**src/rtl/wb_sequencer_pkg.sv**
```systemverilog
// Shared types and widths for the MEM->WB sequencer: FSM encoding, counter width, WB payload.
package wb_sequencer_pkg;

    localparam int unsigned DATA_W = 32;
    localparam int unsigned REG_AW = 5;
    localparam int unsigned CNT_W  = 8;

    typedef enum logic {
        S_IDLE = 1'b0,
        S_WAIT = 1'b1
    } seq_state_e;

    // Register-file write port payload as held in the WB register
    typedef struct packed {
        logic              we;
        logic [REG_AW-1:0] wa;
        logic [DATA_W-1:0] wdata;
        logic              memtoreg;
    } wb_pkt_t;

endpackage

```
**src/rtl/wb_sequencer_if.sv**
```systemverilog
// MEM-stage inputs, data-memory handshake and register-file write port of the sequencer.
interface wb_sequencer_if;
    import wb_sequencer_pkg::*;

    logic              m_valid;
    logic              m_load;
    logic              m_store;
    logic              m_regwrite;
    logic [REG_AW-1:0] m_wa;
    logic [DATA_W-1:0] m_alu;
    logic              mem_ack;
    logic [DATA_W-1:0] mem_rdata;
    logic              mem_req;
    logic              mem_we;
    logic              stall;
    logic              wb_we;
    logic [REG_AW-1:0] wb_wa;
    logic [DATA_W-1:0] wb_wdata;
    logic              wb_memtoreg;
    logic              bus_err;

    modport slave (
        input  m_valid, m_load, m_store, m_regwrite, m_wa, m_alu, mem_ack, mem_rdata,
        output mem_req, mem_we, stall, wb_we, wb_wa, wb_wdata, wb_memtoreg, bus_err
    );

    modport master (
        output m_valid, m_load, m_store, m_regwrite, m_wa, m_alu, mem_ack, mem_rdata,
        input  mem_req, mem_we, stall, wb_we, wb_wa, wb_wdata, wb_memtoreg, bus_err
    );

endinterface

```
**src/rtl/wb_sequencer_data_mux.sv**
```systemverilog
// Writeback data select: load data from memory, otherwise the ALU result.
module wb_data_mux
    import wb_sequencer_pkg::*;
(
    input  logic              sel_mem,
    input  logic [DATA_W-1:0] mem_data,
    input  logic [DATA_W-1:0] alu_data,
    output logic [DATA_W-1:0] wdata_c
);

    assign wdata_c = sel_mem ? mem_data : alu_data;

endmodule

```
**src/rtl/wb_sequencer.sv**
```systemverilog
// MEM->WB sequencer: issues variable-latency memory accesses, stalls upstream while
// one is outstanding, and registers exactly one writeback per retiring instruction.
module wb_sequencer
    import wb_sequencer_pkg::*;
#(
    parameter int unsigned TIMEOUT = 16
)
(
    input  logic           clk,
    input  logic           rst_n,
    wb_sequencer_if.slave  bus
);

    seq_state_e        state, state_nxt;
    logic [CNT_W-1:0]  cnt, cnt_nxt;
    logic              active;
    logic              is_mem;
    logic              retire;
    logic              tmo;
    logic              req_c;
    logic              we_c;
    logic              stall_c;
    logic [DATA_W-1:0] wdata_c;
    wb_pkt_t           wb_q, wb_d;
    logic              bus_err_q;

    // Gating with rst_n keeps the handshake quiet while reset is held
    assign active = bus.m_valid & rst_n;
    assign is_mem = bus.m_load | bus.m_store;

    wb_data_mux u_data_mux (
        .sel_mem  (bus.m_load),
        .mem_data (bus.mem_rdata),
        .alu_data (bus.m_alu),
        .wdata_c  (wdata_c)
    );

    always_ff @(posedge clk or negedge rst_n) begin
        if (!rst_n) begin
            state <= S_IDLE;
            cnt   <= '0;
        end else begin
            state <= state_nxt;
            cnt   <= cnt_nxt;
        end
    end

    // cnt tracks the request cycle index: 0 is the IDLE issue cycle, WAIT starts at 1
    always_comb begin
        state_nxt = state;
        cnt_nxt   = '0;
        req_c     = 1'b0;
        we_c      = 1'b0;
        stall_c   = 1'b0;
        retire    = 1'b0;
        tmo       = 1'b0;
        unique case (state)
            S_IDLE: begin
                if (active && is_mem) begin
                    req_c = 1'b1;
                    we_c  = bus.m_store;
                    if (bus.mem_ack) begin
                        retire = 1'b1;
                    end else begin
                        stall_c   = 1'b1;
                        state_nxt = S_WAIT;
                        cnt_nxt   = CNT_W'(1);
                    end
                end else if (active) begin
                    retire = 1'b1;
                end
            end
            S_WAIT: begin
                req_c   = 1'b1;
                we_c    = bus.m_store;
                stall_c = 1'b1;
                cnt_nxt = cnt + CNT_W'(1);
                if (bus.mem_ack) begin
                    stall_c   = 1'b0;
                    retire    = 1'b1;
                    state_nxt = S_IDLE;
                    cnt_nxt   = '0;
                end else if (cnt == CNT_W'(TIMEOUT - 1)) begin
                    retire    = 1'b1;
                    tmo       = 1'b1;
                    state_nxt = S_IDLE;
                    cnt_nxt   = '0;
                end
            end
            default: begin
                state_nxt = S_IDLE;
            end
        endcase
    end

    // Stores and r0 destinations never produce a GPR write
    always_comb begin
        wb_d.we       = bus.m_regwrite & ~bus.m_store & (bus.m_wa != '0) & ~tmo;
        wb_d.wa       = bus.m_wa;
        wb_d.wdata    = wdata_c;
        wb_d.memtoreg = bus.m_load;
    end

    always_ff @(posedge clk or negedge rst_n) begin
        if (!rst_n) begin
            wb_q      <= '0;
            bus_err_q <= 1'b0;
        end else begin
            if (retire) begin
                wb_q <= wb_d;
            end else begin
                wb_q.we <= 1'b0;
            end
            if (tmo) begin
                bus_err_q <= 1'b1;
            end
        end
    end

    assign bus.mem_req     = req_c;
    assign bus.mem_we      = we_c;
    assign bus.stall       = stall_c;
    assign bus.wb_we       = wb_q.we;
    assign bus.wb_wa       = wb_q.wa;
    assign bus.wb_wdata    = wb_q.wdata;
    assign bus.wb_memtoreg = wb_q.memtoreg;
    assign bus.bus_err     = bus_err_q;

endmodule
```
**src/flat_wrapper.sv**
```systemverilog
// flat-port wrapper written by rule: the top's interface ports become plain ports
module wb_sequencer_flat import wb_sequencer_pkg::*;
#(
    parameter int unsigned TIMEOUT = 16
)
  (clk, rst_n, bus_m_valid, bus_m_load, bus_m_store, bus_m_regwrite, bus_m_wa, bus_m_alu, bus_mem_ack, bus_mem_rdata, bus_mem_req, bus_mem_we, bus_stall, bus_wb_we, bus_wb_wa, bus_wb_wdata, bus_wb_memtoreg, bus_bus_err);
  wb_sequencer_if bus_i ();
  input  logic clk;
  input  logic rst_n;
  input wire logic [$bits(bus_i.m_valid)-1:0] bus_m_valid;
  input wire logic [$bits(bus_i.m_load)-1:0] bus_m_load;
  input wire logic [$bits(bus_i.m_store)-1:0] bus_m_store;
  input wire logic [$bits(bus_i.m_regwrite)-1:0] bus_m_regwrite;
  input wire logic [$bits(bus_i.m_wa)-1:0] bus_m_wa;
  input wire logic [$bits(bus_i.m_alu)-1:0] bus_m_alu;
  input wire logic [$bits(bus_i.mem_ack)-1:0] bus_mem_ack;
  input wire logic [$bits(bus_i.mem_rdata)-1:0] bus_mem_rdata;
  output wire logic [$bits(bus_i.mem_req)-1:0] bus_mem_req;
  output wire logic [$bits(bus_i.mem_we)-1:0] bus_mem_we;
  output wire logic [$bits(bus_i.stall)-1:0] bus_stall;
  output wire logic [$bits(bus_i.wb_we)-1:0] bus_wb_we;
  output wire logic [$bits(bus_i.wb_wa)-1:0] bus_wb_wa;
  output wire logic [$bits(bus_i.wb_wdata)-1:0] bus_wb_wdata;
  output wire logic [$bits(bus_i.wb_memtoreg)-1:0] bus_wb_memtoreg;
  output wire logic [$bits(bus_i.bus_err)-1:0] bus_bus_err;
  assign bus_i.m_valid = bus_m_valid;
  assign bus_i.m_load = bus_m_load;
  assign bus_i.m_store = bus_m_store;
  assign bus_i.m_regwrite = bus_m_regwrite;
  assign bus_i.m_wa = bus_m_wa;
  assign bus_i.m_alu = bus_m_alu;
  assign bus_i.mem_ack = bus_mem_ack;
  assign bus_i.mem_rdata = bus_mem_rdata;
  assign bus_mem_req = bus_i.mem_req;
  assign bus_mem_we = bus_i.mem_we;
  assign bus_stall = bus_i.stall;
  assign bus_wb_we = bus_i.wb_we;
  assign bus_wb_wa = bus_i.wb_wa;
  assign bus_wb_wdata = bus_i.wb_wdata;
  assign bus_wb_memtoreg = bus_i.wb_memtoreg;
  assign bus_bus_err = bus_i.bus_err;
  wb_sequencer #(.TIMEOUT(TIMEOUT)) u_core (.clk(clk), .rst_n(rst_n), .bus(bus_i));
endmodule
```
**config.mk**
```make
export PLATFORM = asap7
export DESIGN_NAME = wb_sequencer_flat
export DESIGN_NICKNAME = d
export VERILOG_FILES = /design/src/rtl/wb_sequencer_pkg.sv /design/src/rtl/wb_sequencer_if.sv /design/src/rtl/wb_sequencer_data_mux.sv /design/src/rtl/wb_sequencer.sv /design/src/flat_wrapper.sv
export SDC_FILE = /design/constraint.sdc
export NUM_CORES = 1
export LEC_CHECK = 0
export BUFFER_PORTS_ARGS = -buffer_cell BUFx2_ASAP7_75t_R
export CORE_MARGIN = 1
export CORE_UTILIZATION = 30
export CORNER = TC
export CTS_CLUSTER_DIAMETER = 50
export CTS_CLUSTER_SIZE = 24
export DETAILED_ROUTE_END_ITERATION = 7
export GPL_TIMING_DRIVEN = 0
export HOLD_SLACK_MARGIN = 3.0
export SYNTH_ARGS = -nofsm -noshare
export SYNTH_HDL_FRONTEND = slang
export SYNTH_SLANG_ARGS = --single-unit
```
**constraint.sdc**
```tcl
# times in ps, capacitances in fF
create_clock -name clk -period 385 [get_ports clk]
set_clock_uncertainty 20 [all_clocks]
set_input_delay 0 -clock clk [delete_from_list [all_inputs] [get_ports clk]]
set_output_delay 0 -clock clk [all_outputs]
set_load 0.5 [all_outputs]
```
==> results of run 1 <==
through the flow:
step / instance area, um^2 / hold slack [ps]
2_1_floorplan: 45.1 / -41.2
3_3_place_gp: 56.3 / 17.9
3_5_place_dp: 56.3 / 17.3
4_1_cts: 65.8 / -28.6
5_1_grt: 70.2 / 3.99
6_report: 70.2 / 1.82
final cells by class:
cell class | count | area [um^2]
inverter | 79 | 3.46
tap | 88 | 2.57
multi-input combinational | 179 | 18.6
fill | 754 | 71.6
timing repair buffer | 299 | 21.8
tie | 49 | 2.14
clock buffer | 6 | 0.714
buffer | 24 | 2.32
sequential | 49 | 18.6
worst min-delay path by stage:
stage,start,to,cells past startpoint
2_1_floorplan,rst_n,u_core.bus.bus_err,0
3_3_place_gp,bus_m_regwrite,u_core.bus.wb_we,3
3_5_place_dp,bus_m_regwrite,u_core.bus.wb_we,3
4_1_cts,bus_m_alu[31],u_core.bus.wb_wdata[31],5
5_1_grt,bus_mem_rdata[25],u_core.bus.wb_wdata[25],7
6_report,rst_n,u_core.bus.wb_wdata[20],3
kinds of logic after synthesis:
family / Yosys count
AND/OR/NAND/NOR: 58
flip-flops: 49
XOR/XNOR: 2
buffers and inverters: 103
other: 1
AO/OA/AOI/OAI: 119
critical path, cell delays in order (launching register included):
cell	delay [ps]
DFFASRHQNx1	88
OR2x6	42
AO31x2	28
BUFx6f	24
BUFx6f	21
OA211x2	38
BUFx2	21
AOI21x1	11
BUFx2	19
power breakdown:
| group | switching [uW] | internal (uW) |
|---|---|---|
| clock | 45.7 | 34.6 |
| sequential | 21.3 | 165 |
| combinational | 75.7 | 110 |
| total | 143 | 310 |
layer usage:
| layer | GRT usage, % | up-vias | share of wire (%) |
|---|---|---|---|
| M5 | 2.41 | 0 | 4.9 |
| M3 | 15.1 | 250 | 49 |
| M6 | 0 | 0 | 0 |
| M7 | 0 | - | 0 |
| M4 | 3.17 | 66 | 11 |
| M1 | - | 1729 | - |
| M2 | 14.2 | 2261 | 36 |
registers in the layout, indices dropped and copies added (netlist names):
register,flops
u_core.bus.wb_wdata,32
u_core.bus.wb_we,1
u_core.bus.bus_err,1
u_core.cnt,8
u_core.bus.wb_wa,5
u_core.state,1
u_core.bus.wb_memtoreg,1
placed cells by master (no fill, tap or decap):
cell	synthesis	routed
OA211x2	38	38
TIEHIx1	1	49
AND3x1	5	5
OAI21x1	5	5
OR4x1	2	2
OR2x6	1	1
OR5x1	1	1
AND4x1	2	2
BUFx4	0	5
BUFx6f	7	7
AND2x2	2	2
AOI21x1	35	35
AO31x2	1	1
NOR3x1	1	1
NAND2x1	5	5
OR3x1	3	3
AO21x1	37	37
OA21x2	2	2
BUFx2	13	312
INVx1	79	79
DFFASRHQNx1	49	49
BUFx3	4	4
BUFx10	0	1
NOR2x1	34	34
OR4x2	1	1
AND2x4	1	1
AO22x1	1	1
XOR2x2	2	2
what timing repair did:
| action | 4_1_cts | 5_1_grt |
|---|---|---|
| setup buffers | 0 | 0 |
| endpoints found under the hold margin | 97 | 16 |
| hold buffers | 121 | 60 |
==> flow_metrics.py, run 1 <==
metrics = {
    "run_status": {
        "outcome": "finished clean",
    },
    "detailed_routing": {
        "wire_per_inst_um": 1.52,
        "dr.pass1.iters": 4,
        "dr_wl_m3_um": 575,
        "m4_length_um": 124,
        "drt_iter0_markers": 40,
        "m2_length_um": 418,
        "vias": 4306,
        "detail-route-antenna-nets": 0,
        "drc_errors": 0,
        "viasPerCell": 5.57,
        "drt_wl_total_um": 1180,
    },
    "logic_synthesis": {
        "synthesis.area_um2": 43.0,
        "yosys.area_share.adder_pct": 0,
        "ys_seq_area_share_pct": 43.2,
        "syn_avg_cell_area_um2": 0.130,
        "ys.warnings.count": 1,
        "yosysUniqueCellTypes": 26,
        "synthArstFlopShare_pct": 100,
        "yosys.area.top_type": "DFFASRHQNx1",
        "yosysTopAreaCellShare_pct": 43.2,
        "synthTopCellsByArea": "DFFASRHQNx1 (43%), OA211x2 (10%), AOI21x1 (9.5%)",
        "yosys.area_share.simple_pct": 12.6,
        "postSynthCellCount": 332,
        "synth_comb_area_leader": "compound AO/OA/AOI/OAI gates",
        "synth-xor-area-share_pct": 0.746,
        "synth_most_common_cell": "INVx1",
        "ys_ff_latch": 49,
        "synth_common_cells": "INVx1 (79), DFFASRHQNx1 (49), OA211x2 (38), AO21x1 (37), AOI21x1 (35)",
        "synth_flop_cell": "DFFASRHQNx1",
        "synth_compound_area_share_pct": 30.0,
    },
    "floorplanning": {
        "initial_core_util_pct": 30.3,
        "dieArea_um2": 195,
        "die_h_um": 14.0,
        "fp.coreArea_um2": 142,
        "chipWidth_um": 14.0,
        "top_level_ports": 119,
        "num_rows": 44,
    },
    "job": {
        "max-cap-violations": 0,
    },
    "global_route": {
        "track_usage_pct": 7.19,
        "grt_overflow": 0,
        "first_global_vias": 4181,
        "grt_pass1_wl_um": 1820,
        "grt_max_degree": 50,
    },
    "clock_tree": {
        "cts.sinks": 49,
        "tritoncts": "built",
        "h-tree-depth": 2,
        "clk_latency_ps": 58,
        "clockRootBuffer": "BUFx4",
        "clk_path_buf_depth": 2,
        "clk_pin_slew_ps": 26,
        "cts_resized": 0,
        "numCtsBuffers": 5,
    },
    "layout": {
        "final_nets": 762,
        "drive_above_1_share_pct": 55.0,
        "fin_cells": 773,
        "antenna_cells": 0,
        "synthToLayoutAreaGrowth_pct": 63.2,
        "postLayoutCoreUtil_pct": 49.5,
    },
    "timing": {
        "fin_crit_ps": 328,
        "fin_ws_ps": 56.9,
        "slew_violations": 0,
        "fin_crit_sh_pct": 85.2,
        "tightest_slew_ps": 219,
        "hold_viol_final": 0,
        "fmax_ghz": 3.05,
        "rsz0062_at_grt": "false",
        "setup_tns_ps": 0,
        "slew_headroom_pct": 31.6,
        "finalSetupViolations": 0,
    },
    "worst_setup_path": {
        "cp-end-kind": "flop",
        "reg2reg_slack_ps": 57,
        "start_kind": "flop",
        "worstPathMaxFanout": 10,
        "arrival_ps": 351,
        "criticalPathCategory": "flop to flop",
        "worstRegToRegCells": 8,
        "cp_data_required_time_ps": 408,
        "reg2reg_from": "u_core.state",
        "cp-startpoint": "u_core.state",
        "reg2reg_to": "u_core.bus.wb_wdata[16]",
        "endpoint": "u_core.bus.wb_wdata[16]",
    },
    "pwr": {
        "p_per_area_nw_per_um2": 6450,
        "peakVddDrop_mv": 1.91,
        "p_total_uw": 453,
        "cellLeakagePower_uw": 0.0548,
    },
    "worst_hold_path": {
        "hold_class": "input port to asynchronous set/reset pin",
    },
    "place": {
        "portBuffers": 118,
        "dp.final_hpwl_um": 811,
        "dp_cells": 586,
        "place_congestion": 0.579,
        "pre_cts_ws_ps": 42.0,
    },
}
Note: power is estimated with default switching activity, not from simulation.
==> inputs of run 2 (changes only) <==
--- a/config.mk
+++ b/config.mk
@@ -5,8 +5,9 @@
 export SDC_FILE = /design/constraint.sdc
 export NUM_CORES = 1
 export LEC_CHECK = 0
+export ABC_AREA = 1
 export BUFFER_PORTS_ARGS = -buffer_cell BUFx2_ASAP7_75t_R
-export CORE_MARGIN = 1
+export CORE_MARGIN = 1.5
 export CORE_UTILIZATION = 30
 export CORNER = TC
 export CTS_CLUSTER_DIAMETER = 50
==> flow_metrics.py, run 2 <==
metrics = {
    "global_route": {
        "grt_pass1_wl_um": 1980,
        "track_usage_pct": 6.21,
        "grt_overflow": 0,
        "first_global_vias": 4178,
        "grt_max_degree": 51,
    },
    "timing": {
        "setup_tns_ps": 0,
        "tightest_slew_ps": 238,
        "slew_headroom_pct": 25.7,
        "fmax_ghz": 3.21,
        "slew_violations": 0,
        "finalSetupViolations": 0,
        "hold_viol_final": 0,
        "rsz0062_at_grt": "false",
        "fin_crit_ps": 311,
        "fin_crit_sh_pct": 80.8,
    },
    "job": {
        "max-cap-violations": 0,
    },
    "clock_tree": {
        "numCtsBuffers": 5,
        "h-tree-depth": 2,
        "cts-hold-fix-buffers": 127,
        "clk_latency_ps": 60,
        "tritoncts": "built",
        "post-cts-setup-buffers": 0,
        "clk_pin_slew_ps": 29,
        "clk_path_buf_depth": 2,
        "cts.sinks": 49,
        "clockRootBuffer": "BUFx4",
        "cts_resized": 0,
    },
    "logic_synthesis": {
        "ys_ff_latch": 49,
        "synth_most_common_cell": "INVx1",
        "yosysUniqueCellTypes": 21,
        "synthTopCellsByArea": "DFFASRHQNx1 (38%), NAND3x1 (13%), OAI21x1 (10%)",
        "ys_seq_area_share_pct": 37.6,
        "synthesis.area_um2": 49.5,
        "yosys.area_share.simple_pct": 35.5,
        "synth_flop_cell": "DFFASRHQNx1",
        "ys.warnings.count": 1,
        "syn_avg_cell_area_um2": 0.139,
        "yosys.area.top_type": "DFFASRHQNx1",
        "yosysTopAreaCellShare_pct": 37.6,
        "synth_common_cells": "INVx1 (51), DFFASRHQNx1 (49), OAI21x1 (43), NAND3x1 (39), AND2x2 (36)",
        "postSynthCellCount": 357,
        "synth_compound_area_share_pct": 16.9,
        "synth_comb_area_leader": "simple AND/OR/NAND/NOR gates",
        "synth-xor-area-share_pct": 0.324,
        "synthArstFlopShare_pct": 100,
        "yosys.area_share.adder_pct": 0,
    },
    "pwr": {
        "p_per_area_nw_per_um2": 6250,
        "cellLeakagePower_uw": 0.0562,
        "peakVddDrop_mv": 1.90,
        "p_total_uw": 475,
    },
    "layout": {
        "largest_reg_flops": 32,
        "drive_above_1_share_pct": 54.6,
        "synthToLayoutAreaGrowth_pct": 53.7,
        "final_nets": 774,
        "fillers": 839,
        "final_cell_mix": "BUFx2 (295), INVx1 (51), DFFASRHQNx1 (49), TIEHIx1 (49), OAI21x1 (43)",
        "antenna_cells": 0,
        "layout_commonest_cell": "BUFx2",
    },
    "worst_setup_path": {
        "worstPathMaxFanout": 10,
        "max_stage_delay_ps": 83,
        "arrival_ps": 336,
        "cp-end-kind": "flop",
        "criticalPathCategory": "flop to flop",
        "path_delay_family": "buffers and inverters",
        "critPathBufInv": 4,
        "start_kind": "flop",
        "cp_data_required_time_ps": 410,
        "worstPathCellList": "NOR2x2 > NAND2x2 > OAI21x1 > BUFx3 > BUFx3 > NAND3x1 > BUFx2 > NAND2x2 > BUFx2",
        "cpMaxStageDelayCell": "DFFASRHQNx1",
    },
    "place": {
        "portBuffers": 118,
        "place_congestion": 0.537,
        "dp.final_hpwl_um": 953,
    },
    "detailed_routing": {
        "vias": 4270,
        "viasPerCell": 5.38,
        "dr.pass1.iters": 3,
        "drt_wl_total_um": 1300,
        "drc_errors": 0,
        "wire_per_inst_um": 1.64,
        "detail-route-antenna-nets": 0,
        "drt_iter0_markers": 41,
    },
    "worst_hold_path": {
        "hold_class": "input port to asynchronous set/reset pin",
    },
    "floorplanning": {
        "initial_core_util_pct": 30.5,
        "chipWidth_um": 15.8,
        "top_level_ports": 119,
        "die_h_um": 15.8,
        "num_rows": 47,
        "fp.coreArea_um2": 162,
        "dieArea_um2": 251,
    },
    "run_status": {
        "outcome": "finished clean",
    },
}
[run 2: kinds of logic after synthesis]
| family | Yosys count |
|---|---|
| buffers and inverters | 76 |
| and+or+nand+nor | 150 |
| xor gates and xnor gates | 1 |
| other | 1 |
| AOI/OAI and AO/OA | 80 |
| DFF | 49 |
[run 2: stage by stage]
step | instance area, um^2 | utilization (%) | hold slack, ps | cells | worst slack (ps)
after floorplan | 51.6 | - | -41.2 | 405 | 126
after global placement | 62.9 | 38.7 | 12.6 | 617 | 43.2
after detailed placement | 62.9 | 38.7 | 13.0 | 617 | 40.8
after CTS | 73.0 | 45.0 | -35.7 | 752 | 76.1
after global routing | 76.0 | 46.8 | 5.35 | 793 | 60.8
final | 76.0 | 46.8 | 5.71 | 793 | 73.8
[run 2: per-layer routing]
| layer | global-route usage (%) | vias to the layer above | wire length (um) |
|---|---|---|---|
| M1 | - | 1752 | - |
| M2 | 12.4 | 2234 | 465 |
| M3 | 13.0 | 219 | 631 |
| M4 | 2.87 | 65 | 135 |
| M5 | 1.92 | 0 | 67 |
| M6 | 0 | 0 | 0 |
| M7 | 0 | - | 0 |
[run 2: area by class of cell]
cell class	instances	area [um^2]	share of cell area, %
Tie cell	49	2.14	2.82
Clock buffer	6	0.714	0.940
Tap cell	94	2.74	3.61
Inverter	53	2.35	3.09
Sequential cell	49	18.6	24.4
Buffer	23	2.41	3.17
Multi-Input combinational cell	231	26.1	34.3
Timing Repair Buffer	286	20.8	27.4
Clock inverter	2	0.146	0.192
[run 2: power breakdown]
| group | internal (uW) | switching, uW | total, uW | leakage, uW |
|---|---|---|---|---|
| registers | 154 | 8.48 | 163 | 0.00802 |
| clock network | 36.7 | 51.6 | 88.4 | 0.00106 |
| logic | 112 | 112 | 224 | 0.0471 |
| total | 303 | 173 | 475 | 0.0562 |
[run 2: worst register-to-register path, stage by stage (launching register included)]
cell and delay (ps):
DFFASRHQNx1 83, NOR2x2 26, NAND2x2 16, OAI21x1 15
BUFx3 28, BUFx3 40, NAND3x1 16, BUFx2 24
NAND2x2 10, BUFx2 19
[run 2: path summary, 6_finish.rpt]
| check | start | to | slack, ps | cells after the start |
|---|---|---|---|---|
| min in group clk | bus_mem_rdata[16] | u_core.bus.wb_wdata[16] | 8 | 7 |
| hold reg to reg | u_core.bus.bus_err | u_core.bus.bus_err | 35 | 1 |
| hold / removal | rst_n | u_core.bus.wb_wdata[29] | 6 | 4 |
| setup reg to reg | u_core.cnt[0] | u_core.bus.wb_wa[2] | 74 | 9 |
| max in group asynchronous | rst_n | u_core.bus.wb_wdata[19] | 279 | 4 |
| setup / recovery | u_core.cnt[0] | u_core.bus.wb_wa[2] | 74 | 9 |
==> inputs of run 3 (changes only) <==
==> constraint.sdc (replaced) <==
# times in ps, capacitances in fF
create_clock -name clk -period 260 [get_ports clk]
set_clock_uncertainty 20 [all_clocks]
set_input_delay 0 -clock clk [delete_from_list [all_inputs] [get_ports clk]]
set_output_delay 0 -clock clk [all_outputs]
set_load 0.5 [all_outputs]
==> flow_metrics.py, run 3 (synthesis results as in run 2) <==
metrics = {
    "worst_setup_path": {
        "arrival_ps": 288,
        "worstPathCellList": "BUFx3 > NOR2x2 > INVx2 > AOI21x1 > BUFx6f > BUFx6f > OAI21x1 > NAND2x2",
        "critPathBufInv": 4,
        "cp-end-kind": "flop",
        "max_stage_delay_ps": 73,
        "cp_data_required_time_ps": 283,
        "criticalPathCategory": "flop to flop",
        "worstPathMaxFanout": 10,
        "start_kind": "flop",
        "cpMaxStageDelayCell": "DFFASRHQNx1",
        "path_delay_family": "buffers and inverters",
        "cp_common_cell": "BUFx6f",
    },
    "detailed_routing": {
        "drt_iter0_markers": 33,
        "dr.pass1.iters": 3,
        "drc_errors": 0,
        "wire_per_inst_um": 1.71,
        "vias": 4460,
        "drt_wl_total_um": 1410,
        "detail-route-antenna-nets": 0,
        "viasPerCell": 5.41,
    },
    "worst_hold_path": {
        "hold_class": "input port to asynchronous set/reset pin",
    },
    "place": {
        "place_congestion": 0.537,
        "pre_cts_ws_ps": -84.2,
        "dp.final_hpwl_um": 953,
        "portBuffers": 118,
        "place_area_um2": 62.9,
    },
    "timing": {
        "finalSetupViolations": 29,
        "setup_tns_ps": -54.8,
        "rsz0062_at_grt": "true",
        "hold_viol_final": 0,
        "tightest_slew_ps": 215,
        "fin_crit_sh_pct": 102,
        "slew_headroom_pct": 32.7,
        "fin_ws_ps": -4.85,
        "slew_violations": 0,
        "fin_crit_ps": 265,
        "fmax_ghz": 3.78,
    },
    "layout": {
        "drive_above_1_share_pct": 57.8,
        "largest_reg_flops": 32,
        "final_cell_mix": "BUFx2 (291), INVx1 (50), DFFASRHQNx1 (49), TIEHIx1 (49), OAI21x1 (43)",
        "fin_area_um2": 81.6,
        "layout_commonest_cell": "BUFx2",
        "antenna_cells": 0,
        "postLayoutCoreUtil_pct": 50.2,
        "final_nets": 805,
        "synthToLayoutAreaGrowth_pct": 64.9,
    },
    "clock_tree": {
        "clk_latency_ps": 59,
        "h-tree-depth": 2,
        "numCtsBuffers": 5,
        "clk_pin_slew_ps": 28,
        "clockRootBuffer": "BUFx4",
        "clk_path_buf_depth": 2,
        "cts.sinks": 49,
        "tritoncts": "built",
    },
    "floorplanning": {
        "chipWidth_um": 15.8,
        "fp.coreArea_um2": 162,
        "die_h_um": 15.8,
        "num_rows": 47,
        "initial_core_util_pct": 30.5,
        "dieArea_um2": 251,
        "top_level_ports": 119,
    },
    "pwr": {
        "p_sw_share_pct": 36.3,
        "switchingPower_uw": 263,
        "cellLeakagePower_uw": 0.0655,
        "p_total_uw": 725,
        "power_frac_comb_pct": 48.8,
        "pwr-share-clk_pct": 18.0,
        "p_per_area_nw_per_um2": 8880,
        "seq_power_share_pct": 33.2,
        "peakVddDrop_mv": 2.89,
        "p_int_uw": 462,
    },
    "run_status": {
        "outcome": "finished with violations",
        "violations": "setup timing",
    },
    "global_route": {
        "track_usage_pct": 6.51,
        "grt_max_degree": 46,
        "first_global_vias": 4346,
        "grt_pass1_wl_um": 2080,
        "grt_overflow": 0,
    },
    "job": {
        "max-cap-violations": 0,
    },
}
-- run 3: cell count changes in the layout (fill, tap and decap cells not counted), sizes merged --
cell / previous run / this run
BUF: 315 / 346
-- run 3: tightest hold or removal path, delay by kind of cell --
family	cells	cell delay [ps]
buffers and inverters	4	125
-- run 3: final cells by class --
type / count / area (um^2)
Buffer: 23 / 3.73
Clock buffer: 6 / 0.714
Clock inverter: 2 / 0.146
Fill cell: 797 / 80.8
Inverter: 53 / 2.36
Multi-Input combinational cell: 231 / 27.0
Sequential cell: 49 / 18.6
Tap cell: 94 / 2.74
Tie cell: 49 / 2.14
Timing Repair Buffer: 317 / 24.1
-- run 3: per-stage QoR --
step / hold slack (ps) / std cells
2_1_floorplan: -41.2 / 405
3_3_place_gp: 12.6 / 617
3_5_place_dp: 13.0 / 617
4_1_cts: -20.6 / 772
5_1_grt: 6.18 / 824
6_report: 6.86 / 824
-- run 3: path summary, 6_finish.rpt --
path                       cells after the start                      end  slack (ps)                from
setup / recovery                               8  u_core.bus.wb_wdata[30]          -5        u_core.state
hold / removal                                 4  u_core.bus.wb_wdata[26]           7               rst_n
setup reg to reg                               8  u_core.bus.wb_wdata[30]          -5        u_core.state
hold reg to reg                                1       u_core.bus.bus_err          34  u_core.bus.bus_err
max in group asynchronous                      5  u_core.bus.wb_wdata[30]         125               rst_n
min in group clk                               7   u_core.bus.wb_wdata[9]           8    bus_mem_rdata[9]
-- run 3: power by group through the flow --
stage / registers [uW] / clock network, uW / logic [uW]
after floorplan: 245 / 0 / 191
after global placement: 246 / 0 / 281
after detailed placement: 247 / 0 / 285
after CTS: 241 / 133 / 334
after global routing: 242 / 140 / 374
final: 240 / 130 / 354
-- run 3: per-layer routing --
layer,track usage [%],wire [um],vias to the layer above
M7,0,0,-
M6,0,0,0
M5,1.90,65,0
M4,2.74,135,63
M3,14.0,724,233
M2,12.9,485,2356
M1,-,-,1808
-- run 3: timing repair --
item | CTS | global route
pin swaps | 22 | 5
hold buffers | 130 | 38
hold endpoints to repair | 93 | 35
setup buffers | 16 | 11
setup endpoints to repair | 45 | 43
gates resized for setup | 31 | 17
gates cloned | 1 | 3
